--- config.mk ---
export PLATFORM = ihp-sg13g2
export DESIGN_NAME = apb_mem_slave_flat
export DESIGN_NICKNAME = d
export VERILOG_FILES = /design/src/rtl/apb_mem_slave_if.sv /design/src/rtl/apb_mem_slave.sv /design/src/flat_wrapper.sv
export SDC_FILE = /design/constraint.sdc
export NUM_CORES = 2
export LEC_CHECK = 0
export ABC_AREA = 1
export BUFFER_PORTS_ARGS = -buffer_cell sg13g2_buf_2
export CAP_MARGIN = 10
export CORE_ASPECT_RATIO = 1.2
export CORE_UTILIZATION = 31
export DETAILED_ROUTE_END_ITERATION = 8
export HOLD_SLACK_MARGIN = 0.1
export SLEW_MARGIN = 20
export SYNTH_ARGS = -nofsm -noshare
export SYNTH_HDL_FRONTEND = slang
export SYNTH_SLANG_ARGS = --single-unit
--- constraint.sdc ---
create_clock -name pclk -period 1.2 [get_ports pclk]
set_clock_uncertainty 0.1 [all_clocks]
set_input_delay 0.24 -clock pclk [delete_from_list [all_inputs] [get_ports pclk]]
set_output_delay 0.24 -clock pclk [all_outputs]
set_load 0.01 [all_outputs]
--- src/rtl/apb_mem_slave_if.sv ---
// APB completer bus bundle: requester-driven select/enable/address/data plus completer response.
// Latency: none, wiring only.
// Backpressure: the completer stalls the requester by holding pready low.
//
// Ports (signals):
//   psel, penable, pwrite, paddr, pwdata  - driven by the master
//   prdata, pready, pslverr               - driven by the slave
interface apb_mem_slave_if #(
  parameter int ADDR_WIDTH = 8,
  parameter int DATA_WIDTH = 32
);
  logic                  psel;
  logic                  penable;
  logic                  pwrite;
  logic [ADDR_WIDTH-1:0] paddr;
  logic [DATA_WIDTH-1:0] pwdata;
  logic [DATA_WIDTH-1:0] prdata;
  logic                  pready;
  logic                  pslverr;

  modport master (
    output psel, penable, pwrite, paddr, pwdata,
    input  prdata, pready, pslverr
  );

  modport slave (
    input  psel, penable, pwrite, paddr, pwdata,
    output prdata, pready, pslverr
  );
endinterface

--- src/rtl/apb_mem_slave.sv ---
// APB completer backed by a word-addressed register memory, with error and optional wait-state responses.
// Latency: SETUP + ACCESS = 2 cycles; 2+WAIT_CYCLES when APB_SLV_WAIT_EN is defined.
// Backpressure: pready stays low during inserted wait cycles; dropping psel/penable in ACCESS aborts the transfer.
//
// Ports: pclk (clock, rising edge), presetn (async active-low reset),
//        apb (apb_mem_slave_if.slave: psel/penable/pwrite/paddr/pwdata in, prdata/pready/pslverr out).
// Optional build macro: APB_SLV_WAIT_EN enables WAIT_CYCLES pready-low cycles per ACCESS phase.
module apb_mem_slave #(
  parameter int ADDR_WIDTH  = 8,
  parameter int DATA_WIDTH  = 32,
  parameter int DEPTH       = 32,
  parameter int WAIT_CYCLES = 2
) (
  input  logic           pclk,
  input  logic           presetn,
  apb_mem_slave_if.slave apb
);

  localparam int IDXW = (DEPTH > 1) ? $clog2(DEPTH) : 1;
  localparam int AIW  = ADDR_WIDTH - 2;

  localparam logic [1:0] IDLE   = 2'd0;
  localparam logic [1:0] SETUP  = 2'd1;
  localparam logic [1:0] ACCESS = 2'd2;

  logic [1:0]            state;
  logic [1:0]            state_d;
  logic [DATA_WIDTH-1:0] mem [DEPTH];

  logic [IDXW-1:0]       cap_idx;
  logic                  cap_write;
  logic [DATA_WIDTH-1:0] cap_wdata;
  logic                  cap_err;
  logic [DATA_WIDTH-1:0] rd_q;

  logic                  complete;
  logic                  capture;
  logic                  commit;
  logic [AIW-1:0]        in_idx;
  logic                  in_err;
  logic [DATA_WIDTH-1:0] rd_next;

  // Decode of the address presented in the setup phase.
  assign in_idx = apb.paddr[ADDR_WIDTH-1:2];
  assign in_err = (|apb.paddr[1:0]) || (32'(in_idx) >= DEPTH);

`ifdef APB_SLV_WAIT_EN
  localparam int              CNTW     = (WAIT_CYCLES > 0) ? $clog2(WAIT_CYCLES + 1) : 1;
  localparam logic [CNTW-1:0] WAIT_MAX = CNTW'(WAIT_CYCLES);

  logic [CNTW-1:0] wait_cnt;

  assign complete = (state == ACCESS) && (wait_cnt == WAIT_MAX);

  // Counts only while the access phase is held; any exit or abort clears it.
  always_ff @(posedge pclk or negedge presetn) begin
    if (!presetn) begin
      wait_cnt <= '0;
    end else if ((state == ACCESS) && !complete && apb.psel && apb.penable) begin
      wait_cnt <= wait_cnt + 1'b1;
    end else begin
      wait_cnt <= '0;
    end
  end
`else
  logic [31:0] unused_wait_cycles;
  assign unused_wait_cycles = 32'(WAIT_CYCLES);
  assign complete = (state == ACCESS);
`endif

  // A new setup phase is accepted from IDLE or directly on a completion edge.
  assign capture = apb.psel && !apb.penable && ((state == IDLE) || complete);
  assign commit  = complete && cap_write && !cap_err;

  // A write committing on this edge is not yet visible in mem, so a
  // back-to-back read of the same word takes the captured write data.
  always_comb begin
    rd_next = '0;
    if (!in_err) begin
      if (commit && (cap_idx == in_idx[IDXW-1:0])) begin
        rd_next = cap_wdata;
      end else begin
        rd_next = mem[in_idx[IDXW-1:0]];
      end
    end
  end

  always_comb begin
    state_d = state;
    case (state)
      IDLE: begin
        // psel with penable but no setup phase is ignored.
        if (apb.psel && !apb.penable) state_d = SETUP;
      end
      SETUP: begin
        if (!apb.psel)        state_d = IDLE;
        else if (apb.penable) state_d = ACCESS;
      end
      ACCESS: begin
        if (complete)                         state_d = (apb.psel && !apb.penable) ? SETUP : IDLE;
        else if (!apb.psel || !apb.penable)   state_d = IDLE;
      end
      default: state_d = IDLE;
    endcase
  end

  always_ff @(posedge pclk or negedge presetn) begin
    if (!presetn) begin
      state     <= IDLE;
      cap_idx   <= '0;
      cap_write <= 1'b0;
      cap_wdata <= '0;
      cap_err   <= 1'b0;
      rd_q      <= '0;
    end else begin
      state <= state_d;
      if (capture) begin
        cap_idx   <= in_idx[IDXW-1:0];
        cap_write <= apb.pwrite;
        cap_wdata <= apb.pwdata;
        cap_err   <= in_err;
        rd_q      <= apb.pwrite ? '0 : rd_next;
      end
    end
  end

  always_ff @(posedge pclk or negedge presetn) begin
    if (!presetn) begin
      for (int i = 0; i < DEPTH; i++) begin
        mem[i] <= '0;
      end
    end else if (commit) begin
      mem[cap_idx] <= cap_wdata;
    end
  end

  assign apb.pready  = complete;
  assign apb.pslverr = complete && cap_err;
  assign apb.prdata  = (complete && !cap_write) ? rd_q : '0;

endmodule

--- src/flat_wrapper.sv ---
// flat-port wrapper written by rule: the top's interface ports become plain ports
module apb_mem_slave_flat 
#(
  parameter int ADDR_WIDTH  = 8,
  parameter int DATA_WIDTH  = 32,
  parameter int DEPTH       = 32,
  parameter int WAIT_CYCLES = 2
)
  (pclk, presetn, apb_psel, apb_penable, apb_pwrite, apb_paddr, apb_pwdata, apb_prdata, apb_pready, apb_pslverr);
  apb_mem_slave_if #(.ADDR_WIDTH(ADDR_WIDTH), .DATA_WIDTH(DATA_WIDTH)) apb_i ();
  input  logic pclk;
  input  logic presetn;
  input wire logic [$bits(apb_i.psel)-1:0] apb_psel;
  input wire logic [$bits(apb_i.penable)-1:0] apb_penable;
  input wire logic [$bits(apb_i.pwrite)-1:0] apb_pwrite;
  input wire logic [$bits(apb_i.paddr)-1:0] apb_paddr;
  input wire logic [$bits(apb_i.pwdata)-1:0] apb_pwdata;
  output wire logic [$bits(apb_i.prdata)-1:0] apb_prdata;
  output wire logic [$bits(apb_i.pready)-1:0] apb_pready;
  output wire logic [$bits(apb_i.pslverr)-1:0] apb_pslverr;
  assign apb_i.psel = apb_psel;
  assign apb_i.penable = apb_penable;
  assign apb_i.pwrite = apb_pwrite;
  assign apb_i.paddr = apb_paddr;
  assign apb_i.pwdata = apb_pwdata;
  assign apb_prdata = apb_i.prdata;
  assign apb_pready = apb_i.pready;
  assign apb_pslverr = apb_i.pslverr;
  apb_mem_slave #(.ADDR_WIDTH(ADDR_WIDTH), .DATA_WIDTH(DATA_WIDTH), .DEPTH(DEPTH), .WAIT_CYCLES(WAIT_CYCLES)) u_core (.pclk(pclk), .presetn(presetn), .apb(apb_i));
endmodule
--- ihp-sg13g2_excerpts/config.mk ---
# From ihp-sg13g2/config.mk (excerpt)
# A value set with ?= is a default, which the design's own settings replace.
export DONT_USE_CELLS += \
sg13g2_lgcp_1 \
sg13g2_sighold \
sg13g2_slgcp_1 \
sg13g2_dfrbp_2
export IO_PLACER_V ?= Metal2
export IO_PLACER_H ?= Metal3
export CORE_MARGIN ?= 17.5
export PLACE_DENSITY ?= 0.65
export MIN_ROUTING_LAYER    ?= Metal2
export MAX_ROUTING_LAYER    ?= Metal5
--- ihp-sg13g2_excerpts/tech.lef ---
# From ihp-sg13g2/lef/sg13g2_tech.lef (excerpt)
LAYER Metal2
  TYPE ROUTING ;
  DIRECTION VERTICAL ;
  PITCH 0.48 ;
  WIDTH 0.20 ;
END Metal2
LAYER Metal3
  TYPE ROUTING ;
  DIRECTION HORIZONTAL ;
  PITCH 0.42 ;
  WIDTH 0.20 ;
END Metal3
LAYER Metal4
  TYPE ROUTING ;
  DIRECTION VERTICAL ;
  PITCH 0.48 ;
  WIDTH 0.20 ;
END Metal4
LAYER Metal5
  TYPE ROUTING ;
  DIRECTION HORIZONTAL ;
  PITCH 0.42 ;
  WIDTH 0.20 ;
END Metal5
# From ihp-sg13g2/lef/sg13g2_stdcell.lef (excerpt)
SITE CoreSite
  CLASS CORE ;
  SIZE 0.48 BY 3.78 ;
END CoreSite
--- ihp-sg13g2_excerpts/setRC.tcl ---
# From ihp-sg13g2/setRC.tcl (excerpt)
# kohm/um and pF/um, for estimates until the routed wires are extracted.
set_layer_rc -layer Metal2 -resistance 2.53519E-03 -capacitance 1.69121E-04
set_layer_rc -layer Metal3 -resistance 1.54329E-03 -capacitance 1.82832E-04
set_layer_rc -layer Metal4 -resistance 6.31424E-04 -capacitance 1.66454E-04
set_layer_rc -layer Metal5 -resistance 6.84051E-04 -capacitance 8.57431E-05
set_wire_rc -signal -resistance 2.07259E-03 -capacitance 1.73072E-04
set_wire_rc -clock -resistance 2.48603E-03 -capacitance 1.44812E-04
--- ihp-sg13g2_excerpts/cells.lib ---
/* Parts of the Liberty data used for synthesis and timing (excerpt, values as in the source).
   Cells: for some kinds of gate, the type with the most total area after synthesis. It also covers
   part of the worst setup path after synthesis. Some of that path's arcs have their delay table,
   with only the index points near the path's slews and loads. Everything else is left out. */
/* ihp-sg13g2/lib/sg13g2_stdcell_typ_1p20V_25C.lib */
library (sg13g2_stdcell_typ_1p20V_25C) {
  delay_model : table_lookup;
  capacitive_load_unit (1,pf);
  leakage_power_unit : "1pW";
  time_unit : "1ns";
  voltage_unit : "1V";
  nom_temperature : 25;
  nom_voltage : 1.2;
  operating_conditions (sg13g2_stdcell_typ_1p20V_25C) {
    process : 1;
    temperature : 25;
    voltage : 1.2;
  }
  lu_table_template (TIMING_DELAY_7x7ds1) {
    variable_1 : input_net_transition;
    variable_2 : total_output_net_capacitance;
  }
  cell (sg13g2_a21oi_1) {
    area : 9.072;
    cell_leakage_power : 114.477;
    pin (Y) {
      direction : "output";
      function : "!((A1*A2)+B1)";
      max_capacitance : 0.3;
    }
    pin (A1) {
      direction : "input";
      capacitance : 0.00301392;
      rise_capacitance : 0.00298592;
      fall_capacitance : 0.00304192;
    }
    pin (A2) {
      direction : "input";
      capacitance : 0.00304949;
      rise_capacitance : 0.00309582;
      fall_capacitance : 0.00300316;
    }
    pin (B1) {
      direction : "input";
      capacitance : 0.00287829;
      rise_capacitance : 0.0029488;
      fall_capacitance : 0.00280779;
    }
  }
  cell (sg13g2_buf_16) {
    area : 45.36;
    cell_leakage_power : 1385.39;
    pin (X) {
      direction : "output";
      function : "A";
      max_capacitance : 4.8;
    }
    pin (A) {
      direction : "input";
      capacitance : 0.0170499;
      rise_capacitance : 0.0173358;
      fall_capacitance : 0.016764;
    }
  }
  cell (sg13g2_buf_8) {
    area : 23.5872;
    pin (X) {
      direction : "output";
      function : "A";
      max_capacitance : 2.4;
      timing () {
        related_pin : "A";
        timing_sense : positive_unate;
        timing_type : combinational;
        cell_rise (TIMING_DELAY_7x7ds1) {
          index_1 ("0.0186, 0.0966, 0.174");
          index_2 ("0.001, 0.1872");
          values ( \
            "0.0558704, 0.128711", \
            "0.0936785, 0.167695", \
            "0.118276, 0.194256" \
          );
        }
      }
    }
    pin (A) {
      direction : "input";
      capacitance : 0.00856578;
      rise_capacitance : 0.00870885;
      fall_capacitance : 0.00842272;
    }
  }
  cell (sg13g2_dfrbpq_1) {
    area : 48.9888;
    cell_leakage_power : 510.516;
    pin (Q) {
      direction : "output";
      function : "IQ";
      max_capacitance : 0.3;
    }
    pin (CLK) {
      direction : "input";
      capacitance : 0.00276968;
      rise_capacitance : 0.00296935;
      fall_capacitance : 0.00253673;
    }
    pin (D) {
      direction : "input";
      capacitance : 0.00141962;
      rise_capacitance : 0.00140953;
      fall_capacitance : 0.00142972;
    }
    pin (RESET_B) {
      direction : "input";
      capacitance : 0.00508666;
      rise_capacitance : 0.00509659;
      fall_capacitance : 0.00507838;
    }
    ff (IQ,IQN) {
      clear : "RESET_B'";
      clocked_on : "CLK";
      next_state : "D";
    }
  }
  cell (sg13g2_inv_2) {
    area : 7.2576;
    pin (Y) {
      direction : "output";
      function : "!(A)";
      max_capacitance : 0.6;
      timing () {
        related_pin : "A";
        timing_sense : negative_unate;
        timing_type : combinational;
        cell_fall (TIMING_DELAY_7x7ds1) {
          index_1 ("0.0186, 0.0966");
          index_2 ("0.001, 0.0468");
          values ( \
            "0.0173028, 0.0716669", \
            "0.0342181, 0.117249" \
          );
        }
      }
    }
    pin (A) {
      direction : "input";
      capacitance : 0.00567488;
      rise_capacitance : 0.0057764;
      fall_capacitance : 0.00557335;
    }
  }
  cell (sg13g2_nand2_1) {
    area : 7.2576;
    cell_leakage_power : 81.2456;
    pin (Y) {
      direction : "output";
      function : "!(A*B)";
      max_capacitance : 0.3;
      timing () {
        related_pin : "B";
        timing_sense : negative_unate;
        timing_type : combinational;
        cell_fall (TIMING_DELAY_7x7ds1) {
          index_1 ("0.0186, 0.0966, 0.174");
          index_2 ("0.001, 0.0234");
          values ( \
            "0.0350609, 0.128175", \
            "0.0596944, 0.16506", \
            "0.0739712, 0.196359" \
          );
        }
      }
    }
    pin (A) {
      direction : "input";
      capacitance : 0.00288593;
      rise_capacitance : 0.00292764;
      fall_capacitance : 0.00284422;
    }
    pin (B) {
      direction : "input";
      capacitance : 0.00297812;
      rise_capacitance : 0.00309603;
      fall_capacitance : 0.0028602;
    }
  }
  cell (sg13g2_nor4_2) {
    area : 21.7728;
    pin (Y) {
      direction : "output";
      function : "!(A+B+C+D)";
      max_capacitance : 0.6;
      timing () {
        related_pin : "D";
        timing_sense : negative_unate;
        timing_type : combinational;
        cell_rise (TIMING_DELAY_7x7ds1) {
          index_1 ("0.0186, 0.0966");
          index_2 ("0.001, 0.0468");
          values ( \
            "0.0622659, 0.339914", \
            "0.0865372, 0.365531" \
          );
        }
      }
    }
    pin (A) {
      direction : "input";
      capacitance : 0.00575888;
      rise_capacitance : 0.00569235;
      fall_capacitance : 0.0058254;
    }
    pin (B) {
      direction : "input";
      capacitance : 0.00571716;
      rise_capacitance : 0.00569981;
      fall_capacitance : 0.0057345;
    }
    pin (C) {
      direction : "input";
      capacitance : 0.00567206;
      rise_capacitance : 0.00570015;
      fall_capacitance : 0.00564397;
    }
    pin (D) {
      direction : "input";
      capacitance : 0.00553397;
      rise_capacitance : 0.00571868;
      fall_capacitance : 0.00534926;
    }
  }
  cell (sg13g2_o21ai_1) {
    area : 9.072;
    cell_leakage_power : 126.64;
    pin (Y) {
      direction : "output";
      function : "!((A1+A2)*B1)";
      max_capacitance : 0.3;
    }
    pin (A1) {
      direction : "input";
      capacitance : 0.00337155;
      rise_capacitance : 0.00346418;
      fall_capacitance : 0.00327892;
    }
    pin (A2) {
      direction : "input";
      capacitance : 0.0033406;
      rise_capacitance : 0.00352754;
      fall_capacitance : 0.00315366;
    }
    pin (B1) {
      direction : "input";
      capacitance : 0.00320963;
      rise_capacitance : 0.00329962;
      fall_capacitance : 0.00311964;
    }
  }
}
======== The excerpt's cells in the synthesized netlist ========
instances and area
  library cell                   number  total area (um^2)
  dfrbpq_1                       1097    53740.7
  o21ai_1                        1411    12800.6
  nand2_1                        1433    10400.1
  buf_16                         197     8935.9
  a21oi_1                        338     3066.3
  buf_8                          109     2571.0
  inv_2                          7       50.8
  nor4_2                         2       43.5
  types not in the excerpt (22)  1608    13700.3
  total                          6202    105309.3

======== Worst setup path after synthesis, arc by arc ========
No wires, ideal clock.
launch
  path type ............................... input -> register
  arrival at the input port ............... 0.2400 ns
arcs
  library cell  pins     edges         slew at the input (ns)  fanout  output load (pF)  arc delay (ns)  arrival at the output (ns)
  inv_2         A -> Y   rise -> fall  0.0000                  2       0.0084            0.0210          0.2610
  nor2_2        B -> Y   fall -> rise  0.0158                  2       0.0087            0.0536          0.3146
  inv_2         A -> Y   rise -> fall  0.0531                  2       0.0083            0.0354          0.3500
  nor2_2        B -> Y   fall -> rise  0.0247                  1       0.0087            0.0565          0.4065
  buf_8         A -> X   rise -> rise  0.0579                  5       0.0153            0.0806          0.4871
  inv_2         A -> Y   rise -> fall  0.0231                  1       0.0084            0.0274          0.5144
  buf_8         A -> X   fall -> fall  0.0198                  7       0.0206            0.0705          0.5850
  nor4_2        D -> Y   fall -> rise  0.0234                  2       0.0086            0.1100          0.6950
  nand2_2       A -> Y   rise -> fall  0.1334                  1       0.0084            0.0758          0.7708
  buf_8         A -> X   fall -> fall  0.0565                  5       0.0559            0.1006          0.8714
  buf_16        A -> X   fall -> fall  0.0373                  10      0.0388            0.0788          0.9502
  a21oi_1       B1 -> Y  fall -> rise  0.0238                  1       0.0031            0.0586          1.0088
  nand2_1       B -> Y   rise -> fall  0.0569                  1       0.0028            0.0553          1.0641
  nand2_1       A -> Y   fall -> rise  0.0329                  1       0.0014            0.0278          1.0919
end of the path
  arrival ................................. 1.0919 ns
  required time ........................... 0.9825 ns
  path slack .............................. -0.1094 ns

==> tab_implementation.tex <==
\begin{tabular}{lr}
\hline
Metric & Value \\
\hline
\multicolumn{2}{l}{\textbf{Cells and area}} \\
Final standard cell utilization of the core & 0.395 \\
Final Instance Count excl. Fillers & 7,533 \\
Final \#Nets & 7,568 \\
Most frequent standard cell in the layout excluding fill and tap cells & sg13g2\_o21ai\_1 \\
Layout cell share with drive strength beyond 1 & 0.257 \\
Area growth from synthesis to final layout & 26.5\% \\
Most frequent cells in the layout & sg13g2\_o21ai\_1 (1,411), sg13g2\_dfrbpq\_1 (1,096), sg13g2\_nand2\_1 (864), sg13g2\_buf\_1 (603), sg13g2\_nand2\_2 (572) \\
Number of inserted diodes & 0 \\
\multicolumn{2}{l}{\textbf{GRT}} \\
Combined global-route utilization of all metal layers & 0.0849 \\
First-pass GRT wire length & 379 mm \\
Vias in the first global route & 48.2k \\
Initial antenna violation count & 1 \\
Leftover overflow at the end of global routing & 0 \\
Largest net degree at the start of global routing & 17 \\
\multicolumn{2}{l}{\textbf{Synthesis}} \\
Post-Synthesis Cell Area & 105,000 um2 \\
Flip-flop and latch count after synthesis & 1,097 \\
Sequential area share after synthesis & 0.510 \\
Synthesized netlist net count & 6,247 \\
Synthesized instance count & 6,202 \\
Post-synth cell types & 30 \\
Warning count from the yosys run & 1 \\
Average size of a mapped cell & 17.0 um2 \\
\multicolumn{2}{l}{\textbf{Clocking}} \\
Worst-case clock buffer depth & 4 \\
Num CTS Buffers & 187 \\
Clock latency reported for the late side of the worst-skew pair & 0.44 ns \\
Clock transition at the register clock pins on the worst setup and hold paths after CTS & 0.03 ns \\
CTS H-tree depth & 5 \\
CTS tree & done \\
CTS sink count & 1,097 \\
Buffer cell driving the clock tree root & sg13g2\_buf\_16 \\
\multicolumn{2}{l}{\textbf{Setup path}} \\
Path type of the worst setup path & reg2reg \\
Timing startpoint of the critical path & u\_core.state[0]\$\_DFFE\_PN0P\_ \\
Setup crit end kind & register \\
Worst R2R Start & u\_core.state[0]\$\_DFFE\_PN0P\_ \\
Endpoint required time on the critical path & 1.36 ns \\
Capturing point of the worst reg2reg path & u\_core.mem[428]\$\_DFFE\_PN0P\_ \\
Capture point of the critical path & u\_core.mem[428]\$\_DFFE\_PN0P\_ \\
Startpoint type of the worst setup path & register \\
R2r setup slk & -0.59 ns \\
R2R depth & 15 \\
Largest fanout on the critical path & 8 \\
Critical Path AT & 1.95 ns \\
\multicolumn{2}{l}{\textbf{Placement}} \\
\# placed instances & 7,131 \\
Post-DP HPWL & 194 mm \\
Weighted congestion at the end of routability-driven global placement & 0.473 \\
Count of buffers from port buffering & 78 \\
Dpl ws & -0.729 ns \\
\multicolumn{2}{l}{\textbf{Status}} \\
Outcome & finished with violations \\
Violated checks & fanout limit, setup timing \\
\multicolumn{2}{l}{\textbf{Power and ir drop}} \\
Pwr dens & 697 nW/um2 \\
Cell leakage power & 14,000 nW \\
VDD IR-drop max & 26,600 uV \\
Net load switching power & 16.1 mW \\
Cell-internal power & 76.7 mW \\
Fraction of power spent switching nets & 0.174 \\
Clock power frac & 0.387 \\
Logic gate share of total power & 0.071 \\
Total power of the final layout & 92.8 mW \\
Sequential share of power & 0.541 \\
\multicolumn{2}{l}{\textbf{Timing}} \\
Number of slew-limit violations in the final report & 0 \\
Final critical-path setup slack & -0.586 ns \\
Slew Limit Headroom & 0.810 \\
Max Freq & 0.560 GHz \\
Tightest Pin Transition & 0.477 ns \\
Shortest clock period the worst path allows after layout & 1.79 ns \\
Share of the cycle needed by the critical path after routing & 1.49 \\
Final Hold Viols & 0 \\
Setup repair after global routing missed its margin & yes \\
Max-fanout violation count & 1 \\
Setup violations, final & 1,128 \\
\multicolumn{2}{l}{\textbf{Min path}} \\
Kind of path behind the tightest hold check & in2reg \\
\multicolumn{2}{l}{\textbf{Detailed routing}} \\
Via Count & 50.7k \\
Remaining antenna violation count & 0 \\
Avg Vias per Cell & 6.74 \\
Routed length per placed instance & 35.4 um \\
First-iteration detailed-routing DRC count & 4,055 \\
Final routed DRC violation total & 0 \\
Count of TritonRoute iterations in the first routing pass & 7 \\
Final WL & 267 mm \\
\multicolumn{2}{l}{\textbf{Die}} \\
Die area & 382,000 um2 \\
Core outline area & 337,000 um2 \\
TAP cells & 0 \\
Die Y & 673 um \\
Cell Rows & 168 \\
Die Width & 567 um \\
Starting density of the core & 0.312 \\
I/O pin total & 79 \\
\multicolumn{2}{l}{\textbf{Run}} \\
Max-capacitance violation count & 0 \\
\hline
\end{tabular}
==> stage by stage <==
step	hold slack (ns)	area, um2	setup TNS, ns
floorplan	0.164	107000	-28.83
global placement	0.174	114000	-402.75
detailed placement	0.178	114000	-455.36
CTS	0.0184	127000	-397.71
global route	0.0367	133000	-554.70
finish	0.129	133000	-475.90
==> cells in the mapped netlist <==
cell,n,area share
sg13g2_nand2_1,1433,0.099
sg13g2_o21ai_1,1411,0.12
sg13g2_dfrbpq_1,1097,0.51
sg13g2_nand3_1,510,0.044
sg13g2_a21oi_1,338,0.029
sg13g2_inv_1,334,0.017
sg13g2_nand2b_1,276,0.024
sg13g2_buf_16,197,0.085
sg13g2_buf_1,147,0.010
sg13g2_buf_8,109,0.024
sg13g2_buf_4,94,0.013
sg13g2_nor2_1,75,0.0052
sg13g2_buf_2,63,0.0054
sg13g2_nor2b_1,33,0.0028
sg13g2_nor3_1,20,0.0017
sg13g2_a21o_1,9,0.0011
sg13g2_nor3_2,9,0.0014
sg13g2_a21oi_2,8,0.0011
sg13g2_a22oi_1,7,0.00072
sg13g2_inv_2,7,0.00048
sg13g2_inv_4,6,0.00062
sg13g2_nand3b_1,6,0.00072
sg13g2_nand2_2,3,0.00031
sg13g2_nor2_2,2,0.00021
sg13g2_nor4_2,2,0.00041
sg13g2_xor2_1,2,0.00028
sg13g2_and2_1,1,0.000086
sg13g2_nand4_1,1,0.00010
sg13g2_nor4_1,1,0.00010
sg13g2_xnor2_1,1,0.00014
==> power groups by stage <==
stage	logic, mW	registers [mW]	clock network (mW)
floorplan	3.05	50.6	0
global placement	6.23	50.6	0
detailed placement	6.30	50.6	0
CTS	6.47	50.2	35.9
global route	7.13	50.2	37.2
finish	6.62	50.2	35.9
==> worst min path at each step <==
stage                                     start                           to  depth (start not counted)
finish                              apb_penable   u_core.cap_err$_DFFE_PN0P_                          8
global placement    u_core.mem[594]$_DFFE_PN0P_  u_core.mem[594]$_DFFE_PN0P_                          2
global route                        apb_penable   u_core.cap_err$_DFFE_PN0P_                          8
CTS                                 apb_penable   u_core.cap_err$_DFFE_PN0P_                          8
detailed placement  u_core.mem[292]$_DFFE_PN0P_  u_core.mem[292]$_DFFE_PN0P_                          2
floorplan            u_core.mem[37]$_DFFE_PN0P_   u_core.mem[37]$_DFFE_PN0P_                          2
==> critical path, cell delays in order (launching register included) <==
cell             delay [ns]
sg13g2_dfrbpq_2        0.19
sg13g2_inv_4           0.03
sg13g2_nand2_2         0.06
sg13g2_buf_1           0.09
sg13g2_nor3_2          0.10
sg13g2_buf_8           0.12
sg13g2_inv_8           0.04
sg13g2_buf_8           0.07
sg13g2_nor3_2          0.13
sg13g2_buf_8           0.13
sg13g2_buf_1           0.09
sg13g2_nand2_2         0.08
sg13g2_buf_8           0.10
sg13g2_buf_8           0.08
sg13g2_buf_16          0.08
sg13g2_o21ai_1         0.16
==> cell families (layout without fill, tap and decap cells) <==
kind of cell | after synthesis | count (layout) | synth area share
AO/OA/AOI/OAI | 1773 | 1773 | 0.154
AND/OR/NAND/NOR | 2372 | 2372 | 0.180
XOR/XNOR | 3 | 3 | 0.000414
buffers and inverters | 957 | 2288 | 0.156
flip-flops | 1097 | 1097 | 0.510
==> sequential cells by signal (all words and copies together), names as in the netlist <==
name and cells:
u_core.state 2, u_core.rd_q 32, u_core.mem 1024, u_core.cap_err 1, u_core.cap_write 1, u_core.cap_idx 5
u_core.cap_wdata 32
==> cell type report <==
cell class | instances | area (um2)
Timing Repair Buffer | 1742 | 31100
Clock buffer | 198 | 8980
Clock inverter | 1 | 5.44
Inverter | 347 | 1990
Fill cell | 19900 | 204000
Sequential cell | 1097 | 53700
Multi-Input combinational cell | 4148 | 37400
==> layer usage <==
| layer | part of all wire | wire, um | global-route usage | up-vias |
|---|---|---|---|---|
| Metal4 | 0.070 | 18600 | 0.00348 | 34 |
| Metal3 | 0.42 | 112000 | 0.133 | 2211 |
| Metal1 | - | - | - | 24100 |
| Metal5 | 0.0012 | 330 | 0 | - |
| Metal2 | 0.51 | 136000 | 0.210 | 24400 |
==> timing repair <==
item	in CTS	in global routing
hold endpoints to repair	42	2
pin swaps	15	53
hold buffers	50	1
setup buffers	57	115
setup endpoints to repair	1128	1129
gates resized for setup	206	472
Power figures use the tool's default switching activity.
